The PDK used here is IHP SG13G2 with a modified .lib file: the timing, capacitance and power values were changed, while the .lef, .gds and wire RC files are unchanged. All results below are for the modified .lib, and differ from what the original PDK gives.

==> src/rtl/attn_pkg.sv <==
// Shared Q-format constants, FSM encoding and width helpers for the attention datapath.
package attn_pkg;

    localparam int unsigned DW    = 8;
    localparam int unsigned FRAC  = 6;
    localparam int unsigned Q_ONE = 64;

    typedef enum logic [1:0] {FILL, DIV, DRAIN} state_t;

    function automatic int unsigned sum_width(input int unsigned dw, input int unsigned row_len_max);
        return dw + $clog2(row_len_max);
    endfunction

    function automatic int unsigned quot_width(input int unsigned frac, input int unsigned sumw);
        return frac + sumw + 1;
    endfunction

endpackage

==> src/rtl/recip_div.sv <==
// Bit-serial restoring divider computing floor(2^SHIFT / den), one quotient bit per cycle.
module recip_div #(
    parameter int unsigned SHIFT = 18,
    parameter int unsigned DENW  = 12,
    parameter int unsigned QW    = 19
) (
    input  logic            clk,
    input  logic            rst_n,
    input  logic            start,
    input  logic [DENW-1:0] den,
    output logic            busy,
    output logic            done,
    output logic [QW-1:0]   quot
);
    localparam int unsigned CNTW = $clog2(QW + 1);

    logic [DENW-1:0] den_q;
    logic [DENW-1:0] rem;
    logic [CNTW-1:0] left;
    logic [DENW:0]   rem_sh;
    logic [DENW:0]   diff;
    logic            ge;

    // quot starts as the dividend and shifts quotient bits in as dividend bits shift out
    assign rem_sh = {rem, quot[QW-1]};
    assign ge     = rem_sh >= {1'b0, den_q};
    assign diff   = rem_sh - {1'b0, den_q};
    assign done   = busy && (left == CNTW'(1));

    always_ff @(posedge clk or negedge rst_n) begin
        if (!rst_n) begin
            busy  <= 1'b0;
            left  <= '0;
            den_q <= '0;
            rem   <= '0;
            quot  <= '0;
        end else if (start) begin
            busy  <= 1'b1;
            left  <= CNTW'(QW);
            den_q <= den;
            rem   <= '0;
            quot  <= QW'(1) << SHIFT;
        end else if (busy) begin
            rem  <= ge ? diff[DENW-1:0] : rem_sh[DENW-1:0];
            quot <= {quot[QW-2:0], ge};
            left <= left - CNTW'(1);
            if (left == CNTW'(1)) busy <= 1'b0;
        end
    end

endmodule

==> src/rtl/softmax_norm.sv <==
// Softmax normalizer: buffers and sums one row of Q1.6 exponents, divides once, streams p_i = e_i / sum.
module softmax_norm #(
    parameter int unsigned ROW_LEN_MAX = 16,
    parameter int unsigned DW          = attn_pkg::DW,
    parameter int unsigned FRAC        = attn_pkg::FRAC
) (
    input  logic          clk,
    input  logic          rst_n,
    input  logic          in_valid,
    output logic          in_ready,
    input  logic [DW-1:0] in_data,
    input  logic          in_last,
    output logic          out_valid,
    input  logic          out_ready,
    output logic [DW-1:0] out_data,
    output logic          out_last,
    output logic          err_overflow
);
    import attn_pkg::*;

    localparam int unsigned SUMW = sum_width(DW, ROW_LEN_MAX);
    localparam int unsigned QW   = quot_width(FRAC, SUMW);
    localparam int unsigned CW   = $clog2(ROW_LEN_MAX);
    localparam int unsigned LW   = CW + 1;
    localparam int unsigned PW   = DW + QW;
    localparam logic [PW-1:0] ROUND = PW'(1) << (SUMW - 1);
    localparam logic [DW-1:0] ONE   = DW'(1) << FRAC;

    state_t          state, state_nx;
    logic [DW-1:0]   row_buf [ROW_LEN_MAX];
    logic [CW-1:0]   cnt;
    logic [CW-1:0]   idx;
    logic [LW-1:0]   len;
    logic [SUMW-1:0] sum;
    logic [SUMW-1:0] sum_nx;
    logic            zero_row;
    logic            in_hs, out_hs, at_max, row_end, forced;
    logic            div_start, div_busy, div_done;
    logic [QW-1:0]   quot, recip;
    logic [PW-1:0]   prod, scaled;

    assign in_hs     = in_valid && in_ready;
    assign out_hs    = out_valid && out_ready;
    assign at_max    = (cnt == CW'(ROW_LEN_MAX - 1));
    assign row_end   = in_hs && (in_last || at_max);
    assign forced    = in_hs && !in_last && at_max;
    assign sum_nx    = sum + SUMW'(in_data);
    assign div_start = row_end && (sum_nx != '0);

    recip_div #(
        .SHIFT (FRAC + SUMW),
        .DENW  (SUMW),
        .QW    (QW)
    ) u_div (
        .clk   (clk),
        .rst_n (rst_n),
        .start (div_start),
        .den   (sum_nx),
        .busy  (div_busy),
        .done  (div_done),
        .quot  (quot)
    );

    always_ff @(posedge clk or negedge rst_n) begin
        if (!rst_n) state <= FILL;
        else        state <= state_nx;
    end

    // An all-zero row still spends one cycle in DIV so its output starts one cycle after row end
    always_comb begin
        state_nx = state;
        case (state)
            FILL:    if (row_end) state_nx = DIV;
            DIV:     if (zero_row || div_done) state_nx = DRAIN;
            DRAIN:   if (out_hs && out_last) state_nx = FILL;
            default: state_nx = FILL;
        endcase
    end

    always_comb begin
        in_ready  = (state == FILL) && !div_busy;
        out_valid = (state == DRAIN);
    end

    always_ff @(posedge clk) begin
        if (in_hs) row_buf[cnt] <= in_data;
    end

    always_ff @(posedge clk or negedge rst_n) begin
        if (!rst_n) begin
            cnt          <= '0;
            idx          <= '0;
            len          <= '0;
            sum          <= '0;
            zero_row     <= 1'b0;
            err_overflow <= 1'b0;
        end else begin
            err_overflow <= forced;
            if (in_hs) begin
                cnt <= cnt + CW'(1);
                sum <= sum_nx;
            end
            if (row_end) begin
                len      <= {1'b0, cnt} + LW'(1);
                zero_row <= (sum_nx == '0);
            end
            if (out_hs) begin
                if (out_last) begin
                    idx <= '0;
                    cnt <= '0;
                    sum <= '0;
                end else begin
                    idx <= idx + CW'(1);
                end
            end
        end
    end

    assign recip    = zero_row ? '0 : quot;
    assign prod     = PW'(row_buf[idx]) * PW'(recip);
    assign scaled   = (prod + ROUND) >> SUMW;
    assign out_data = !out_valid ? '0 : (scaled > PW'(ONE)) ? ONE : scaled[DW-1:0];
    assign out_last = out_valid && ({1'b0, idx} == len - LW'(1));

endmodule

==> config.mk <==
export PLATFORM = ihp-sg13g2
export DESIGN_NAME = softmax_norm
export DESIGN_NICKNAME = d
export VERILOG_FILES = /design/src/rtl/attn_pkg.sv /design/src/rtl/recip_div.sv /design/src/rtl/softmax_norm.sv
export SDC_FILE = /design/constraint.sdc
export NUM_CORES = 1
export LEC_CHECK = 0
export ABC_AREA = 1
export BUFFER_PORTS_ARGS = -buffer_cell sg13g2_buf_2
export CAP_MARGIN = 20
export CORE_AREA = 18 18 223 226
export DETAILED_ROUTE_END_ITERATION = 16
export DIE_AREA = 0 0 241 244
export GPL_ROUTABILITY_DRIVEN = 1
export LIB_FILES = /design/modified/sg13g2_stdcell_typ_1p20V_25C.lib
export PLACE_DENSITY = 0.88
export SLEW_MARGIN = 10
export SYNTH_ARGS = -nofsm -noshare
export SYNTH_HDL_FRONTEND = slang
export SYNTH_SLANG_ARGS = --single-unit
==> constraint.sdc <==
create_clock -name clk -period 10.4 [get_ports clk]
set_input_delay 0.52 -clock clk [delete_from_list [all_inputs] [get_ports clk]]
set_output_delay 0.52 -clock clk [all_outputs]
set_load 0.03 [all_outputs]
==> ihp-sg13g2_excerpts/config.mk <==
# Some lines of ihp-sg13g2/config.mk
# A value set with ?= is a default, which the design's own settings replace.
export DONT_USE_CELLS += \
sg13g2_lgcp_1 \
sg13g2_sighold \
sg13g2_slgcp_1 \
sg13g2_dfrbp_2
export IO_PLACER_V ?= Metal2
export IO_PLACER_H ?= Metal3
export CORE_MARGIN ?= 17.5
export PLACE_DENSITY ?= 0.65
export MIN_ROUTING_LAYER    ?= Metal2
export MAX_ROUTING_LAYER    ?= Metal5
==> ihp-sg13g2_excerpts/tech.lef <==
# Some lines of ihp-sg13g2/lef/sg13g2_tech.lef
LAYER Metal2
  TYPE ROUTING ;
  DIRECTION VERTICAL ;
  PITCH 0.48 ;
  WIDTH 0.20 ;
END Metal2
LAYER Metal3
  TYPE ROUTING ;
  DIRECTION HORIZONTAL ;
  PITCH 0.42 ;
  WIDTH 0.20 ;
END Metal3
LAYER Metal4
  TYPE ROUTING ;
  DIRECTION VERTICAL ;
  PITCH 0.48 ;
  WIDTH 0.20 ;
END Metal4
LAYER Metal5
  TYPE ROUTING ;
  DIRECTION HORIZONTAL ;
  PITCH 0.42 ;
  WIDTH 0.20 ;
END Metal5
# Some lines of ihp-sg13g2/lef/sg13g2_stdcell.lef
SITE CoreSite
  CLASS CORE ;
  SIZE 0.48 BY 3.78 ;
END CoreSite
==> ihp-sg13g2_excerpts/setRC.tcl <==
# Some lines of ihp-sg13g2/setRC.tcl
# Resistance in kohm and capacitance in pF, per um of wire. Final timing uses extracted values instead.
set_layer_rc -layer Metal2 -resistance 2.53519E-03 -capacitance 1.69121E-04
set_layer_rc -layer Metal3 -resistance 1.54329E-03 -capacitance 1.82832E-04
set_layer_rc -layer Metal4 -resistance 6.31424E-04 -capacitance 1.66454E-04
set_layer_rc -layer Metal5 -resistance 6.84051E-04 -capacitance 8.57431E-05
set_wire_rc -signal -resistance 2.07259E-03 -capacitance 1.73072E-04
set_wire_rc -clock -resistance 2.48603E-03 -capacitance 1.44812E-04
==> ihp-sg13g2_excerpts/modified/cells.lib <==
/* Modified .lib (not the original IHP SG13G2 values) */
/* An excerpt, not the whole library; the values are the modified ones that the flow read. It holds,
   for a selection of cell families, the type with the most total area after synthesis of the first
   run. Some cells of the worst setup path after layout of the first run are included. Delay tables
   are given for some arcs of that path, cut to the rows and columns near its slews and loads. The
   other tables are samples, cut to their first index points. Other cells, attributes and tables are
   omitted. */
/* /design/modified/sg13g2_stdcell_typ_1p20V_25C.lib (modified) */
library (sg13g2_stdcell_typ_1p20V_25C) {
  delay_model : table_lookup;
  capacitive_load_unit (1,pf);
  leakage_power_unit : "1pW";
  time_unit : "1ns";
  voltage_unit : "1V";
  nom_voltage : 1.2;
  power_lut_template (POWER_7x7ds1) {
    variable_1 : input_transition_time;
    variable_2 : total_output_net_capacitance;
  }
  lu_table_template (TIMING_DELAY_7x7ds1) {
    variable_1 : input_net_transition;
    variable_2 : total_output_net_capacitance;
  }
  power_lut_template (passive_POWER_7x1ds1) {
    variable_1 : input_transition_time;
  }
  cell (sg13g2_a21oi_1) {
    area : 9.072;
    cell_leakage_power : 112.187;
    pin (Y) {
      direction : "output";
      function : "!((A1*A2)+B1)";
      timing () {
        related_pin : "A1";
        timing_sense : negative_unate;
        timing_type : combinational;
        cell_rise (TIMING_DELAY_7x7ds1) {
          index_1 ("0.0186, 0.0966, 0.174, 0.3294");
          index_2 ("0.001, 0.0234");
          values ( \
            "0.0455029, 0.173342", \
            "0.0704684, 0.204827", \
            "0.0841345, 0.231298", \
            "0.101114, 0.277982" \
          );
        }
      }
    }
    pin (A1) {
      direction : "input";
      capacitance : 0.00316462;
    }
    pin (A2) {
      direction : "input";
      capacitance : 0.00320196;
    }
    pin (B1) {
      direction : "input";
      capacitance : 0.0030222;
    }
  }
  cell (sg13g2_and2_1) {
    area : 9.072;
    cell_leakage_power : 86.6943;
    pin (X) {
      direction : "output";
      function : "(A*B)";
      timing () {
        related_pin : "A";
        timing_sense : positive_unate;
        timing_type : combinational;
        cell_rise (TIMING_DELAY_7x7ds1) {
          index_1 ("0.0186, 0.0966");
          index_2 ("0.001, 0.0234");
          values ( \
            "0.104087, 0.212079", \
            "0.154625, 0.264145" \
          );
        }
      }
    }
    pin (A) {
      direction : "input";
      capacitance : 0.0020849;
    }
    pin (B) {
      direction : "input";
      capacitance : 0.00207962;
    }
  }
  cell (sg13g2_buf_1) {
    area : 7.2576;
    cell_leakage_power : 122.452;
    pin (X) {
      direction : "output";
      function : "A";
    }
    pin (A) {
      direction : "input";
      capacitance : 0.00228602;
    }
  }
  cell (sg13g2_buf_2) {
    area : 9.072;
    pin (X) {
      direction : "output";
      function : "A";
      timing () {
        related_pin : "A";
        timing_sense : positive_unate;
        timing_type : combinational;
        cell_rise (TIMING_DELAY_7x7ds1) {
          index_1 ("0.0186, 0.0966");
          index_2 ("0.001, 0.0468, 0.078");
          values ( \
            "0.0493401, 0.111058, 0.149571", \
            "0.0822874, 0.144956, 0.183427" \
          );
        }
      }
    }
    pin (A) {
      direction : "input";
      capacitance : 0.00264545;
    }
  }
  cell (sg13g2_dfrbpq_1) {
    area : 48.9888;
    cell_leakage_power : 403.308;
    pin (Q) {
      direction : "output";
      function : "IQ";
      timing () {
        related_pin : "CLK";
        timing_sense : non_unate;
        timing_type : rising_edge;
        cell_rise (TIMING_DELAY_7x7ds1) {
          index_1 ("0.0186, 0.0966");
          index_2 ("0.0234, 0.039");
          values ( \
            "0.245927, 0.294008", \
            "0.288269, 0.336479" \
          );
        }
      }
    }
    pin (CLK) {
      direction : "input";
      capacitance : 0.00232653;
      internal_power () {
        rise_power (passive_POWER_7x1ds1) {
          index_1 ("0.0186, 0.0966");
          values ( \
            "0.0121515, 0.0117266" \
          );
        }
      }
    }
    pin (D) {
      direction : "input";
      capacitance : 0.00119248;
    }
    pin (RESET_B) {
      direction : "input";
      capacitance : 0.00427279;
    }
    ff (IQ,IQN) {
      clear : "RESET_B'";
      clocked_on : "CLK";
      next_state : "D";
    }
  }
  cell (sg13g2_inv_1) {
    area : 5.4432;
    cell_leakage_power : 38.432;
    pin (Y) {
      direction : "output";
      function : "!(A)";
    }
    pin (A) {
      direction : "input";
      capacitance : 0.00289612;
    }
  }
  cell (sg13g2_inv_8) {
    area : 18.144;
    pin (Y) {
      direction : "output";
      function : "!(A)";
      timing () {
        related_pin : "A";
        timing_sense : negative_unate;
        timing_type : combinational;
        cell_fall (TIMING_DELAY_7x7ds1) {
          index_1 ("0.0966, 0.174, 0.3294");
          index_2 ("0.001, 0.1872");
          values ( \
            "0.0416536, 0.157967", \
            "0.0518844, 0.203455", \
            "0.0646168, 0.2715" \
          );
        }
      }
    }
    pin (A) {
      direction : "input";
      capacitance : 0.0226752;
    }
  }
  cell (sg13g2_mux2_1) {
    area : 18.144;
    cell_leakage_power : 145.34;
    pin (X) {
      direction : "output";
      function : "(!S*A0)+(S*A1)";
      timing () {
        related_pin : "A0";
        timing_sense : positive_unate;
        timing_type : combinational;
        cell_rise (TIMING_DELAY_7x7ds1) {
          index_1 ("0.0186, 0.0966");
          index_2 ("0.001, 0.0234, 0.039");
          values ( \
            "0.0824283, 0.156109, 0.202423", \
            "0.119481, 0.193509, 0.239924" \
          );
        }
      }
    }
    pin (A0) {
      direction : "input";
      capacitance : 0.0025303;
    }
    pin (A1) {
      direction : "input";
      capacitance : 0.002625;
    }
    pin (S) {
      direction : "input";
      capacitance : 0.00459578;
    }
  }
  cell (sg13g2_nand2_1) {
    area : 7.2576;
    cell_leakage_power : 96.6823;
    pin (Y) {
      direction : "output";
      function : "!(A*B)";
      timing () {
        related_pin : "A";
        timing_sense : negative_unate;
        timing_type : combinational;
        cell_fall (TIMING_DELAY_7x7ds1) {
          index_1 ("0.0966, 0.174");
          index_2 ("0.001, 0.0234");
          values ( \
            "0.0666933, 0.208655", \
            "0.0828736, 0.253509" \
          );
        }
      }
    }
    pin (A) {
      direction : "input";
      capacitance : 0.00317452;
    }
    pin (B) {
      direction : "input";
      capacitance : 0.00327593;
    }
  }
  cell (sg13g2_nor2_1) {
    area : 7.2576;
    cell_leakage_power : 97.0205;
    pin (Y) {
      direction : "output";
      function : "!(A+B)";
      internal_power () {
        related_pin : "B";
        rise_power (POWER_7x7ds1) {
          index_1 ("0.0186, 0.0966");
          index_2 ("0.001, 0.0234");
          values ( \
            "0.00307025, 0.00364451", \
            "0.0029556, 0.00329636" \
          );
        }
      }
    }
    pin (A) {
      direction : "input";
      capacitance : 0.00285824;
    }
    pin (B) {
      direction : "input";
      capacitance : 0.00274392;
    }
  }
  cell (sg13g2_nor2_2) {
    area : 10.8864;
    pin (Y) {
      direction : "output";
      function : "!(A+B)";
      timing () {
        related_pin : "A";
        timing_sense : negative_unate;
        timing_type : combinational;
        cell_rise (TIMING_DELAY_7x7ds1) {
          index_1 ("0.0186, 0.0966");
          index_2 ("0.001, 0.0234, 0.039");
          values ( \
            "0.0456977, 0.123195, 0.17581", \
            "0.0727646, 0.158802, 0.212339" \
          );
        }
      }
    }
    pin (A) {
      direction : "input";
      capacitance : 0.00545512;
    }
    pin (B) {
      direction : "input";
      capacitance : 0.00526806;
    }
  }
  cell (sg13g2_o21ai_1) {
    area : 9.072;
    cell_leakage_power : 82.316;
    pin (Y) {
      direction : "output";
      function : "!((A1+A2)*B1)";
      timing () {
        related_pin : "A2";
        timing_sense : negative_unate;
        timing_type : combinational;
        cell_fall (TIMING_DELAY_7x7ds1) {
          index_1 ("0.0966, 0.174, 0.3294");
          index_2 ("0.001, 0.0234, 0.039");
          values ( \
            "0.0606886, 0.163679, 0.226744", \
            "0.0730132, 0.191722, 0.257777", \
            "0.0875927, 0.236883, 0.310891" \
          );
        }
      }
    }
    pin (A1) {
      direction : "input";
      capacitance : 0.00387728;
    }
    pin (A2) {
      direction : "input";
      capacitance : 0.00384169;
    }
    pin (B1) {
      direction : "input";
      capacitance : 0.00369107;
    }
  }
  cell (sg13g2_tiehi) {
    area : 7.2576;
    cell_leakage_power : 69.0987;
    pin (L_HI) {
      direction : "output";
      function : "1";
    }
  }
  cell (sg13g2_xnor2_1) {
    area : 14.5152;
    cell_leakage_power : 229.825;
    pin (Y) {
      direction : "output";
      function : "!(A^B)";
      timing () {
        related_pin : "B";
        timing_sense : non_unate;
        timing_type : combinational;
        cell_rise (TIMING_DELAY_7x7ds1) {
          index_1 ("0.0186, 0.0966");
          index_2 ("0.0648, 0.108");
          values ( \
            "0.427234, 0.680751", \
            "0.464384, 0.718396" \
          );
        }
      }
      internal_power () {
        related_pin : "B";
        rise_power (POWER_7x7ds1) {
          index_1 ("0.0186, 0.0966");
          index_2 ("0.001, 0.0234, 0.039");
          values ( \
            "0.00755693, 0.00752552, 0.00735407", \
            "0.0072366, 0.00738636, 0.00734997" \
          );
        }
      }
    }
    pin (A) {
      direction : "input";
      capacitance : 0.00460987;
    }
    pin (B) {
      direction : "input";
      capacitance : 0.00417241;
    }
  }
}
The following results are with the modified .lib, not the original.
=== Use of the excerpt's cells after synthesis of the first run ===
{| class="wikitable"
|+ Instances and area
! cell type !! number !! area (µm²)
|-
| dfrbpq_1 || 206 || 10091.7
|-
| xnor2_1 || 200 || 2903.0
|-
| nor2_1 || 357 || 2591.0
|-
| a21oi_1 || 242 || 2195.4
|-
| nand2_1 || 179 || 1299.1
|-
| inv_1 || 226 || 1230.2
|-
| mux2_1 || 60 || 1088.6
|-
| o21ai_1 || 118 || 1070.5
|-
| nor2_2 || 60 || 653.2
|-
| buf_1 || 60 || 435.5
|-
| inv_8 || 2 || 36.3
|-
| buf_2 || 3 || 27.2
|-
| and2_1 || 2 || 18.1
|-
| tiehi || 1 || 7.3
|-
| other types (25) || 404 || 5039.7
|-
| all cells || 2120 || 28686.8
|}

=== Cell delays on the worst setup path of the routed design of the first run ===
With extracted wires. A load is pins plus wire; the timer also models wire resistance, so a delay can differ from the table's value at that load.

* Kind: reg-to-output
* Launch clock arrival: 0.2545 ns

{| class="wikitable"
|+ Arc by arc
! cell type !! timing arc !! edges !! input wire delay (ns) !! input transition (ns) !! output load (pF) !! cell delay (ns)
|-
| dfrbpq_1 || CLK -> Q || rise -> rise || 0.0000 || 0.0221 || 0.0363 || 0.2874
|-
| buf_1 || A -> X || rise -> rise || 0.0005 || 0.1693 || 0.0655 || 0.2515
|-
| buf_1 || A -> X || rise -> rise || 0.0008 || 0.2381 || 0.0358 || 0.1921
|-
| buf_1 || A -> X || rise -> rise || 0.0005 || 0.1340 || 0.0378 || 0.1756
|-
| nand2_1 || A -> Y || rise -> fall || 0.0003 || 0.1404 || 0.0139 || 0.1667
|-
| o21ai_1 || B1 -> Y || fall -> rise || 0.0003 || 0.1359 || 0.0117 || 0.1054
|-
| nor2_1 || B -> Y || rise -> fall || 0.0003 || 0.1450 || 0.0067 || 0.0851
|-
| nor2_2 || A -> Y || fall -> rise || 0.0000 || 0.0667 || 0.0066 || 0.0832
|-
| nand3_1 || A -> Y || rise -> fall || 0.0001 || 0.0593 || 0.0334 || 0.3259
|-
| nand2_2 || A -> Y || fall -> rise || 0.0008 || 0.3636 || 0.0339 || 0.2229
|-
| inv_8 || A -> Y || rise -> fall || 0.0006 || 0.1915 || 0.0368 || 0.0834
|-
| buf_1 || A -> X || fall -> fall || 0.0007 || 0.0599 || 0.0369 || 0.1369
|-
| [... 14 more ...] || - || - || - || - || - || -
|-
| nor2_1 || B -> Y || fall -> rise || 0.0001 || 0.0331 || 0.0178 || 0.1628
|-
| inv_4 || A -> Y || rise -> fall || 0.0002 || 0.1864 || 0.0145 || 0.0770
|-
| nor2_2 || B -> Y || fall -> rise || 0.0001 || 0.0553 || 0.0088 || 0.0772
|-
| inv_1 || A -> Y || rise -> fall || 0.0000 || 0.0670 || 0.0063 || 0.0649
|-
| nor3_2 || A -> Y || fall -> rise || 0.0000 || 0.0451 || 0.0085 || 0.1300
|-
| o21ai_1 || A2 -> Y || rise -> fall || 0.0000 || 0.1121 || 0.0169 || 0.1385
|-
| a21oi_2 || A1 -> Y || fall -> rise || 0.0003 || 0.1170 || 0.0101 || 0.0969
|-
| a21oi_1 || A1 -> Y || rise -> fall || 0.0001 || 0.0705 || 0.0050 || 0.0749
|-
| xnor2_1 || B -> Y || fall -> rise || 0.0000 || 0.0544 || 0.0651 || 0.4438
|-
| nor2_2 || A -> Y || rise -> fall || 0.0033 || 0.5627 || 0.0045 || 0.1360
|-
| a21oi_1 || A1 -> Y || fall -> rise || 0.0000 || 0.1058 || 0.0040 || 0.0902
|-
| buf_2 || A -> X || rise -> rise || 0.0000 || 0.0966 || 0.0334 || 0.1261
|}

* Arrival: 5.5223 ns
* Data required time: 9.8800 ns
* Slack: 4.3577 ns

The following results are with the modified .lib, not the original.
==> impl_results.md, run 1 <==
* CTS resizes at 0
* Number of inserted filler cells in the final layout at 1861
* Clock sink count at approximately 210
* Chip width at 241 um
* Actual transition at the worst max-transition pin at 0.563 ns
* Min-Delay Path Class: flop to flop
* Maximum fanout along the worst path at 8
* Ratio of cells with drive above 1 in the final layout at 9.18%
* Cell type contributing the most total cell area after synthesis: sg13g2_dfrbpq_1
* Routed WL at about 54 mm
* Area used by multi-input combinational logic at 15700 um^2
* Min-Delay Endpoint: u_div.quot[14]
* Final period util at between 50% and 60%
* Commonest non-fill, non-tap cell in the layout: sg13g2_nor2_1
* Clock-pin transition on the worst setup and hold timing paths at 0.02 ns
* Setup crit end kind: primary output
* Max VDD drop at ~2.7 mV
* Initial antenna violation count at 0
* Area share of the leading cell type in the synthesized netlist at between 30% and 40%
* Number of cells on the worst reg-to-reg path at 23
* Flop2flop setup slack at 6.98 ns
* Achievable Freq at around 170 MHz
* Num CTS Buffers at 31
* Final-layout setup total negative slack at 0 ns
* Synthesized instance count at 2120
* Vertical extent of the die at 244 um
* Total Routing Usage GR at ~12%
* Dominant synthesized flop cell: sg13g2_dfrbpq_1
* Pre-Repair DR Iteration Count at 5
* Count of final hold-check violations at 0
* Longest Clk Path Bufs at 3
* Power per Cell Area at 78.5 nW/um^2
* Count of H-tree levels built during CTS at 2
* Placement row count at between 50 and 60
* Ports placed on the boundary at 25
* Dominant cell type by count on the critical path: sg13g2_nor2_1
* Number of setup violations in the final report at 0
* Maximum capacitance violations at 0
* Hold Path Origin: u_div.quot[14]
* Run status: complete, no violations
* Global placement routability congestion at about 0.5
* Total via count in the routed design at between 10000 and 15000
* Share of synthesized area occupied by flip-flops and latches at a little over a third
* Post-Route Skew at between 0.008 and 0.009 ns
* Worst rel slew slack at a little under 80%
* Well Taps at 0
* Post-CTS Setup Inserts at 0
* Number of max-fanout violations in the final report at 0
* Vias in the first global route at about 14000
* Shortest clock period the worst path allows after layout at 6.04 ns
* Buffers & Inverters on Critical Path at 9
* Kind of start point of the critical path: flop
* Core ar. at approximately 42000 um^2
* Effective utilization at floorplan at 68.7%
* Destination of the worst register-to-register timing path: u_div.quot[10]
* Post-route ant nets at 0
* Clock Latency Late Sink at roughly 0.25 ns
* Post-detailed-route wirelength per cell at between 20 and 25 um
* Total congestion overflow at 0
* Critical Path Max Stage Delay at 0.44 ns
* Floorplan die area at 58800 um^2
* Root Buffer: sg13g2_buf_8
* TritonCTS clock tree: done
* Share of the core filled with cells in the final layout at about three quarters
* Most area-consuming cells after synthesis: sg13g2_dfrbpq_1 35%, sg13g2_xnor2_1 10%, sg13g2_nor2_1 9.0%
* Maximum number of pins on one net before global-route repair at 9
* Nets at between 2000 and 2500
* Count of pins over their slew limit at 0
* Type of the setup path with the least slack: flop to primary output
* Netlist area before placement at ~29000 um^2
* Req. time, crit path at a little under 10 ns
* Area added between synthesis and finish at 6.81%
* Count of hold-fix buffers inserted at cts at 0
* Kind of cell adding the most delay to the critical path: simple AND/OR/NAND/NOR gates
* Iteration-0 DRC count of the detailed router at ~960
* N_diodes at 0
* DRC Markers at 0
* Final hold slack at between 0.3 and 0.4 ns
* Lkg Pwr at 0.968 uW
* Commonest cells after routing, fill and taps aside: 357 x sg13g2_nor2_1, 242 x sg13g2_a21oi_1, 226 x sg13g2_inv_1
* Placed wire-length estimate at between 40 and 50 mm
* Setup repair after global routing missed its margin: no
* R2R Path Start: sum[1]
* Post-Synthesis Mean Instance Area at approximately 14 um^2
* Library cells used by synthesis at 39
* Count of synthesis-stage warnings from yosys at 1
* Wire length of the first global-routing pass at a little under 90 mm
* CP arrival at approximately 5.5 ns
* Total of flip-flops plus latches after synthesis at between 200 and 250
* Input/output buffers at 23
* Hold path depth at 2
* Slowest cell on the critical path: sg13g2_xnor2_1
* Sequential cell area at 10100 um^2
* Average via count per standard cell at 6.05
[stage by stage]
step	instance area, um^2	setup WS [ns]	power [uW]	cells
after global routing	30600	3.98	2460	2309
after detailed placement	29200	4.85	1580	2275
after floorplan	29600	6.20	1620	2247
after CTS	30600	4.46	2390	2309
final	30600	4.36	2410	2309
after global placement	29200	5.07	1570	2275
[worst min-delay path, cell delays in order (launching register included)]
cell             delay, ns
sg13g2_dfrbpq_1       0.19
sg13g2_nand2_1        0.05
sg13g2_o21ai_1        0.04
[cell usage after synthesis, types with 31 or more instances]
cell type and count:
sg13g2_mux2_1 60, sg13g2_nor2_1 357, sg13g2_nor3_1 31, sg13g2_xnor2_1 200
sg13g2_o21ai_1 118, sg13g2_buf_1 60, sg13g2_xor2_1 70, sg13g2_inv_1 226
sg13g2_nor2_2 60, sg13g2_nor2b_1 85, sg13g2_nand2_1 179, sg13g2_a21oi_1 242
sg13g2_dfrbpq_1 206
[worst max-delay path by stage]
| stage | end | slack, ns | cells past startpoint | from |
|---|---|---|---|---|
| floorplan | out_data[0] | 6.20 | 32 | idx[2] |
| finish | out_data[6] | 4.36 | 37 | idx[2] |
| global route | out_data[6] | 3.98 | 35 | idx[2] |
| global placement | out_data[6] | 5.07 | 36 | idx[2] |
| CTS | out_data[6] | 4.46 | 37 | idx[2] |
| detailed placement | out_data[6] | 4.85 | 37 | idx[2] |
[routing by layer]
metal / track usage, % / wire (um)
Metal2: 33.4 / 29300
Metal3: 16.2 / 20400
Metal4: 0.997 / 4110
Metal5: 0 / 15
[cells by family (layout without fill, tap and decap cells)]
family,after synthesis,in the layout,synth area share (%)
AOI/OAI and AO/OA,405,405,13.3
xor gates and xnor gates,270,270,13.7
buffers and inverters,351,413,9.93
DFF,206,206,35.2
muxes,60,60,3.79
other,2,129,0.0506
and+or+nand+nor,826,826,24.0
[state kept, by name (all words and copies together), names as in the netlist]
register	cells
u_div.busy	1
idx	4
err_overflow	1
state	2
sum	12
u_div.quot	19
row_buf	128
u_div.left	5
zero_row	1
cnt	4
len	5
u_div.rem	12
u_div.den_q	12
[power by group]
part | switching [uW] | total [uW] | internal (uW)
registers | 8.59 | 1130 | 1120
logic | 324 | 469 | 145
clock network | 212 | 811 | 599
[area by class of cell]
cell class                 count  area share (%)
sequential                   206            32.9
multi-input combinational   1561            51.3
inverter                     252            4.96
clock inverter                 1          0.0237
clock buffer                  33            4.53
tie                          129            3.06
timing repair buffer         127            3.14
No activity file was read; power rests on OpenSTA's default activity.
==> run 2, diff against run 1 <==
CORE_AREA = 18 18 242 245   (was 18 18 223 226)
DIE_AREA = 0 0 260 263   (was 0 0 241 244)
PLACE_DENSITY = 0.78   (was 0.88)
clock period = 5.1 ns   (was 10.4 ns; I/O delays follow)
The following results are with the modified .lib, not the original.
==> impl_results.md, run 2 (synthesis gave the netlist of run 1 again) <==
* Run status: complete, no violations
* Slowest cell on the critical path: sg13g2_dfrbpq_2
* Routed WL at 53.1 mm (-1.3%)
* Kind of start point of the critical path: flop
* Buffers & Inverters on Critical Path at 6 (-3)
* Count of pins over their slew limit at 0 (unchanged)
* Ports placed on the boundary at 25 (unchanged)
* Num CTS Buffers at 31 (unchanged)
* Timing startpoint of the critical path: idx[0]
* Kind of cell adding the most delay to the critical path: simple AND/OR/NAND/NOR gates
* Final hold slack at 0.136 ns (-0.190 ns)
* Chip width at 260 um (+7.9%)
* Shortest clock period the worst path allows after layout at approximately 4.8 ns
* Total via count in the routed design at 13800 (-1.4%)
* Post-route cell area at 31200 um^2 (+2.0%)
* Max VDD drop at 3.14 mV (+15%)
* Count of final hold-check violations at 0 (unchanged)
* Worst rel slew slack at 80.9% (+3.3 points)
* Regs by FF count: row_buf (128), u_div.quot (19)
* Cells after DPL at 2285 (+0.44%)
* Placed wire-length estimate at 42.4 mm (-1.3%)
* Initial antenna violation count at 0 (unchanged)
* Wire length of the first global-routing pass at 84.1 mm (-2.8%)
* Lkg Pwr at 1.50 uW (+55%)
* Actual transition at the worst max-transition pin at 0.480 ns (-0.0832 ns)
* Topmost layer with routed signal wires: Metal5
* Global placement routability congestion at 0.490 (-2.7%)
* Internal power at 3970 uW (+110%)
* Req. time, crit path at 4.85 ns (-5.03 ns)
* N_diodes at 0 (unchanged)
* Setup crit end kind: primary output
* Clock-pin transition on the worst setup and hold timing paths at 0.02 ns (about the same)
* Area added between synthesis and finish at 8.93%
* Maximum number of pins on one net before global-route repair at 9 (unchanged)
* Post-detailed-route wirelength per cell at 22.4 um (-3.7%)
* Final period util at 93.9%
* Total length of routed Metal4 wires at 2.87 mm (-30%)
* DRC Markers at 0 (unchanged)
* Vias in the first global route at 13400 (-1.0%)
* Number of max-fanout violations in the final report at 0 (unchanged)
* Longest Clk Path Bufs at 3 (unchanged)
* Input/output buffers at 23 (unchanged)
* Final-layout setup total negative slack at 0 ns (unchanged)
* Metal3 routed WL at 21.0 mm (+2.8%)
* Power spent charging and discharging nets at 1160 uW (+110%)
* Commonest non-fill, non-tap cell in the layout: sg13g2_nor2_1
* Pre-Repair DR Iteration Count at 5 (unchanged)
* Maximum capacitance violations at 0 (unchanged)
* Nets at 2378 (+2.5%)
* Floorplan die area at 68400 um^2 (+16%)
* Hold Path Origin: in_last
* Number of cells in the finished layout apart from fillers at 2366 (+2.5%)
* Detailed-routing wirelength on Metal2 at 29.2 mm (-0.12%)
* Vertical extent of the die at 263 um (+7.8%)
* Core ar. at 49900 um^2 (+20%)
* Register share of total power at 44.9% (-1.9 points)
* Ratio of cells with drive above 1 in the final layout at 10.6% (+1.4 points)
* Placement-stage cell area at 29300 um^2 (+0.30%)
* Number of setup violations in the final report at 0 (unchanged)
* Net Sw Frac at 22.7% (+0.074 points)
* R2R Path Start: sum[1]
* Share of the core filled with cells in the final layout at 62.6% (-11 points)
* Clock sink count at 206 (unchanged)
* Effective utilization at floorplan at 57.5% (-11 points)
* Well Taps at 0 (unchanged)
* Iteration-0 DRC count of the detailed router at 791 (-17%)
* Type of the setup path with the least slack: flop to primary output
* Top register by number of flip-flops: row_buf
* Average via count per standard cell at 5.82 (-3.8%)
* Count of H-tree levels built during CTS at 2 (unchanged)
* Placement row count at 59 (+9.3%)
* Post-Route Skew at 0.00590 ns (-0.00234 ns)
* Number of inserted filler cells in the final layout at 2613 (+40%)
* Clk network pwr share at 32.4% (-1.3 points)
* Achievable Freq at 209 MHz
* Total congestion overflow at 0 (unchanged)
* Maximum fanout along the worst path at 8 (unchanged)
* Logic pwr share at 22.7% (+3.2 points)
* Commonest cells after routing, fill and taps aside: 355 x sg13g2_nor2_1, 242 x sg13g2_a21oi_1, 224 x sg13g2_inv_1
* Clock Latency Late Sink at 0.26 ns (about the same)
* Critical Path Max Stage Delay at 0.31 ns (-0.13 ns)
* Root Buffer: sg13g2_buf_8
* Post-route ant nets at 0 (unchanged)
* Power per Cell Area at 164 nW/um^2 (+110%)
* CP arrival at 4.53 ns (-0.99 ns)
* Total Routing Usage GR at 9.98% (-2.1 points)
* Min-Delay Path Class: primary input to flop
* TritonCTS clock tree: done
* Flip-flop count of the largest register after layout at 128 (unchanged)
-- run 2: final timing paths --
kind	to	slack, ns	cells past startpoint
max	out_data[0]	0.31	36
min	err_overflow	0.14	2
max reg2reg	u_div.rem[9]	1.73	22
min reg2reg	u_div.quot[7]	0.33	2
max in group asynchronous	u_div.left[2]	3.95	6
min in group asynchronous	u_div.quot[7]	0.24	1
-- run 2: layer usage --
| metal | track usage, % | up-vias |
|---|---|---|
| Metal5 | 0 | - |
| Metal4 | 0.280 | 4 |
| Metal3 | 14.3 | 424 |
| Metal2 | 26.9 | 6114 |
| Metal1 | - | 7224 |
-- run 2: cell type report --
class	instances	area, um^2	area share, %
Clock buffer	33	1390	4.44
Tie cell	129	936	3.00
Sequential cell	206	10100	32.3
Inverter	252	1520	4.88
Clock inverter	1	7.26	0.0232
Multi-Input combinational cell	1561	15800	50.4
Timing Repair Buffer	184	1540	4.94
-- run 2: repair_timing --
item / 4_1_cts / 5_1_grt
resized for setup: 2 / 16
pin swaps: 1 / 26
hold buffers: 0 / 0
cloned: 0 / 0
setup endpoints to repair: 7 / 7
setup buffers: 1 / 46
-- run 2: worst reg2reg max path: cells and delay by family, from the launching register on --
| kind | cells | stage delay, ns |
|---|---|---|
| simple gates | 8 | 1.18 |
| compound gates | 8 | 0.91 |
| buf+inv | 4 | 0.61 |
| xor+xnor | 2 | 0.28 |
| flops | 1 | 0.22 |
-- run 2: per-stage QoR --
step                      total power [uW]  worst slack, ns
final                                 5130            0.311
after global routing                  5280           -0.124
after CTS                             4930           0.0124
after detailed placement              3280          -0.0687
after global placement                3260            0.143
after floorplan                       3310             1.17
-- run 2: power by group through the flow --
| stage | Combinational (uW) | Sequential, uW | Clock, uW |
|---|---|---|---|
| after global placement | 941 | 2320 | 0 |
| after CTS | 963 | 2310 | 1660 |
| final | 1170 | 2300 | 1660 |
| after detailed placement | 958 | 2320 | 0 |
| after global routing | 1260 | 2300 | 1720 |
| after floorplan | 1010 | 2300 | 0 |
==> run 3, diff against run 2 <==
CORE_AREA = 18 18 287 290   (was 18 18 242 245)
DIE_AREA = 0 0 305 308   (was 0 0 260 263)
PLACE_DENSITY = default   (was 0.78)
The following results are with the modified .lib, not the original.
==> impl_results.md, run 3 (synthesis gave the netlist of run 1 again) <==
* Run status: complete, no violations
* Count of pins over their slew limit at 0 (unchanged)
* Core ar. at 72000 um^2 (+44%)
* Final period util at 93.0% (-0.96 points)
* Total Routing Usage GR at 7.43% (-2.6 points)
* Type of the setup path with the least slack: flop to primary output
* Maximum fanout along the worst path at 8 (unchanged)
* Placed wire-length estimate at 43.6 mm (+2.7%)
* Vertical extent of the die at 308 um (+17%)
* Placement row count at 71 (+20%)
* Number of max-fanout violations in the final report at 0 (unchanged)
* Timing startpoint of the critical path: idx[2]
* Buffers & Inverters on Critical Path at 8 (+2)
* Register share of total power at 44.2% (-0.7 points)
* Final hold slack at 0.132 ns (-0.00337 ns)
* Dominant cell type by count on the critical path: sg13g2_xnor2_1
* Actual transition at the worst max-transition pin at 0.469 ns (-0.0104 ns)
* Clock-pin transition on the worst setup and hold timing paths at 0.02 ns (about the same)
* Post-Route Skew at 0.0107 ns (+0.00481 ns)
* Flip-flop count of the largest register after layout at 128 (unchanged)
* Nets at 2406 (+1.2%)
* Clock Latency Late Sink at 0.26 ns (about the same)
* Lkg Pwr at 3.09 uW (+110%)
* Kind of start point of the critical path: flop
* Count of final hold-check violations at 0 (unchanged)
* Effective utilization at floorplan at 39.8% (-18 points)
* Net Sw Frac at 22.6% (-0.13 points)
* N_diodes at 0 (unchanged)
* Iteration-0 DRC count of the detailed router at 544 (-31%)
* Post-detailed-route wirelength per cell at 22.4 um (+0.10%)
* Ratio of cells with drive above 1 in the final layout at 11.2% (+0.63 points)
* Logic pwr share at 23.6% (+0.9 points)
* Post-route ant nets at 0 (unchanged)
* Top register by number of flip-flops: row_buf
* Ports placed on the boundary at 25 (unchanged)
* Commonest cells after routing, fill and taps aside: 352 x sg13g2_nor2_1, 239 x sg13g2_a21oi_1, 225 x sg13g2_inv_1
* Share of the core filled with cells in the final layout at 43.8% (-19 points)
* Count of H-tree levels built during CTS at 2 (unchanged)
* Max VDD drop at 4.65 mV (+48%)
* Slowest cell on the critical path: sg13g2_dfrbpq_2
* Average via count per standard cell at 5.69 (-2.2%)
* Num CTS Buffers at 31 (unchanged)
* Kind of cell adding the most delay to the critical path: simple AND/OR/NAND/NOR gates
* Count of hold-fix buffers inserted at cts at 0 (unchanged)
* Req. time, crit path at 4.85 ns (about the same)
* Setup crit end kind: primary output
* Number of inserted filler cells in the final layout at 4486 (+72%)
* Input/output buffers at 23 (unchanged)
* Initial antenna violation count at 0 (unchanged)
* Maximum capacitance violations at 0 (unchanged)
* Routed WL at 53.7 mm (+1.3%)
* Critical Path Max Stage Delay at 0.22 ns (-0.09 ns)
* Number of setup violations in the final report at 0 (unchanged)
* Power spent charging and discharging nets at 1170 uW (+0.23%)
* Internal power at 4000 uW (+0.92%)
* Shortest clock period the worst path allows after layout at 4.74 ns (-0.0488 ns)
* Cells after DPL at 2290 (+0.22%)
* Global placement routability congestion at 0.486 (-0.92%)
* Area added between synthesis and finish at 9.87%
* Final-layout setup total negative slack at 0 ns (unchanged)
* Worst rel slew slack at 81.3% (+0.41 points)
* Placement-stage worst setup slack at 0.0838 ns (+0.152 ns)
* Number of cells in the finished layout apart from fillers at 2394 (+1.2%)
* Root Buffer: sg13g2_buf_8
* TritonCTS clock tree: done
* CP arrival at 4.49 ns (-0.04 ns)
* Floorplan die area at 93900 um^2 (+37%)
* Regs by FF count: row_buf (128), u_div.quot (19)
* Longest Clk Path Bufs at 3 (unchanged)
* Pre-Repair DR Iteration Count at 5 (unchanged)
* Chip width at 305 um (+17%)
* Min-Delay Path Class: primary input to flop
* Hold Path Origin: in_last
* DRC Markers at 0 (unchanged)
* Well Taps at 0 (unchanged)
* Vias in the first global route at 13500 (+0.69%)
* Clk network pwr share at 32.2% (-0.2 points)
* Clock sink count at 206 (unchanged)
* Maximum number of pins on one net before global-route repair at 9 (unchanged)
* Achievable Freq at 211 MHz (+1.0%)
* Total via count in the routed design at 13600 (-1.0%)
* Total congestion overflow at 0 (unchanged)
* R2R Path Start: sum[1]
* Commonest non-fill, non-tap cell in the layout: sg13g2_nor2_1
* Post-layout worst setup margin at 0.360 ns (+0.0488 ns)
* Power per Cell Area at 164 nW/um^2 (about the same)
* Wire length of the first global-routing pass at 85.4 mm (+1.6%)
-- run 3: cell types whose count changed in the layout (fill, tap and decap cells not counted), sizes merged --
cell | previous run | this run
buf | 217 | 245
-- run 3: layout make-up --
class	instances	area [um^2]	share of cell area [%]
clock buffer	33	1390	4.40
clock inverter	1	7.26	0.0230
inverter	252	1520	4.83
multi-input combinational	1561	15800	50.1
sequential	206	10100	32.0
tie	129	936	2.97
timing repair buffer	212	1790	5.66
-- run 3: path summary, 6_finish.rpt --
| check | endpoint | slack, ns | cells after the start |
|---|---|---|---|
| hold / removal | err_overflow | 0.13 | 2 |
| min in group asynchronous | idx[3] | 0.32 | 2 |
| setup reg to reg | u_div.quot[8] | 1.93 | 24 |
| hold reg to reg | u_div.quot[9] | 0.33 | 2 |
| max in group asynchronous | len[1] | 4.31 | 4 |
| setup / recovery | out_data[1] | 0.36 | 37 |
-- run 3: power groups by stage --
stage          Sequential [uW]  Combinational [uW]  Clock (uW)
2_1_floorplan             2300                1010           0
3_3_place_gp              2300                 970           0
3_5_place_dp              2310                 984           0
4_1_cts                   2290                1020        1680
5_1_grt                   2290                1320        1730
6_report                  2290                1220        1670
-- run 3: timing repair --
item                       in CTS  in global routing
setup buffers                   7                 63
setup endpoints to repair       7                  7
gates resized for setup         4                 26
pin swaps                       3                 34
-- run 3: layer usage --
layer / part of all wire (%) / global-route usage [%] / wire length [um]
Metal5: 0.067 / 0 / 36
Metal2: 53 / 18.5 / 28400
Metal3: 43 / 11.8 / 23300
Metal4: 3.8 / 0.133 / 2020
-- run 3: per-stage QoR --
step                      total power (uW)  instance area [um^2]
after CTS                             4990                 30800
after global routing                  5340                 31500
after detailed placement              3290                 29400
after floorplan                       3310                 29600
final                                 5170                 31500
after global placement                3280                 29400
-- run 3: worst reg2reg max path, stage by stage (launching register included) --
cell and delay, ns:
sg13g2_dfrbpq_1 0.22, sg13g2_xor2_1 0.14, sg13g2_nor2b_1 0.15, sg13g2_a21oi_1 0.07, sg13g2_nor2b_1 0.08, sg13g2_a21oi_1 0.06, sg13g2_a21oi_1 0.16, sg13g2_o21ai_1 0.12
sg13g2_a21oi_1 0.13, sg13g2_inv_1 0.07, sg13g2_a21oi_1 0.10, sg13g2_a21oi_1 0.11, sg13g2_nor2_1 0.12, sg13g2_nand2_1 0.12, sg13g2_nor2_1 0.10, sg13g2_xnor2_1 0.12
sg13g2_inv_1 0.08, sg13g2_nor3_1 0.11, sg13g2_nor2_1 0.09, sg13g2_nor2_1 0.23, sg13g2_buf_1 0.20, sg13g2_buf_1 0.13, sg13g2_buf_1 0.13, sg13g2_nand2_1 0.10
sg13g2_o21ai_1 0.05
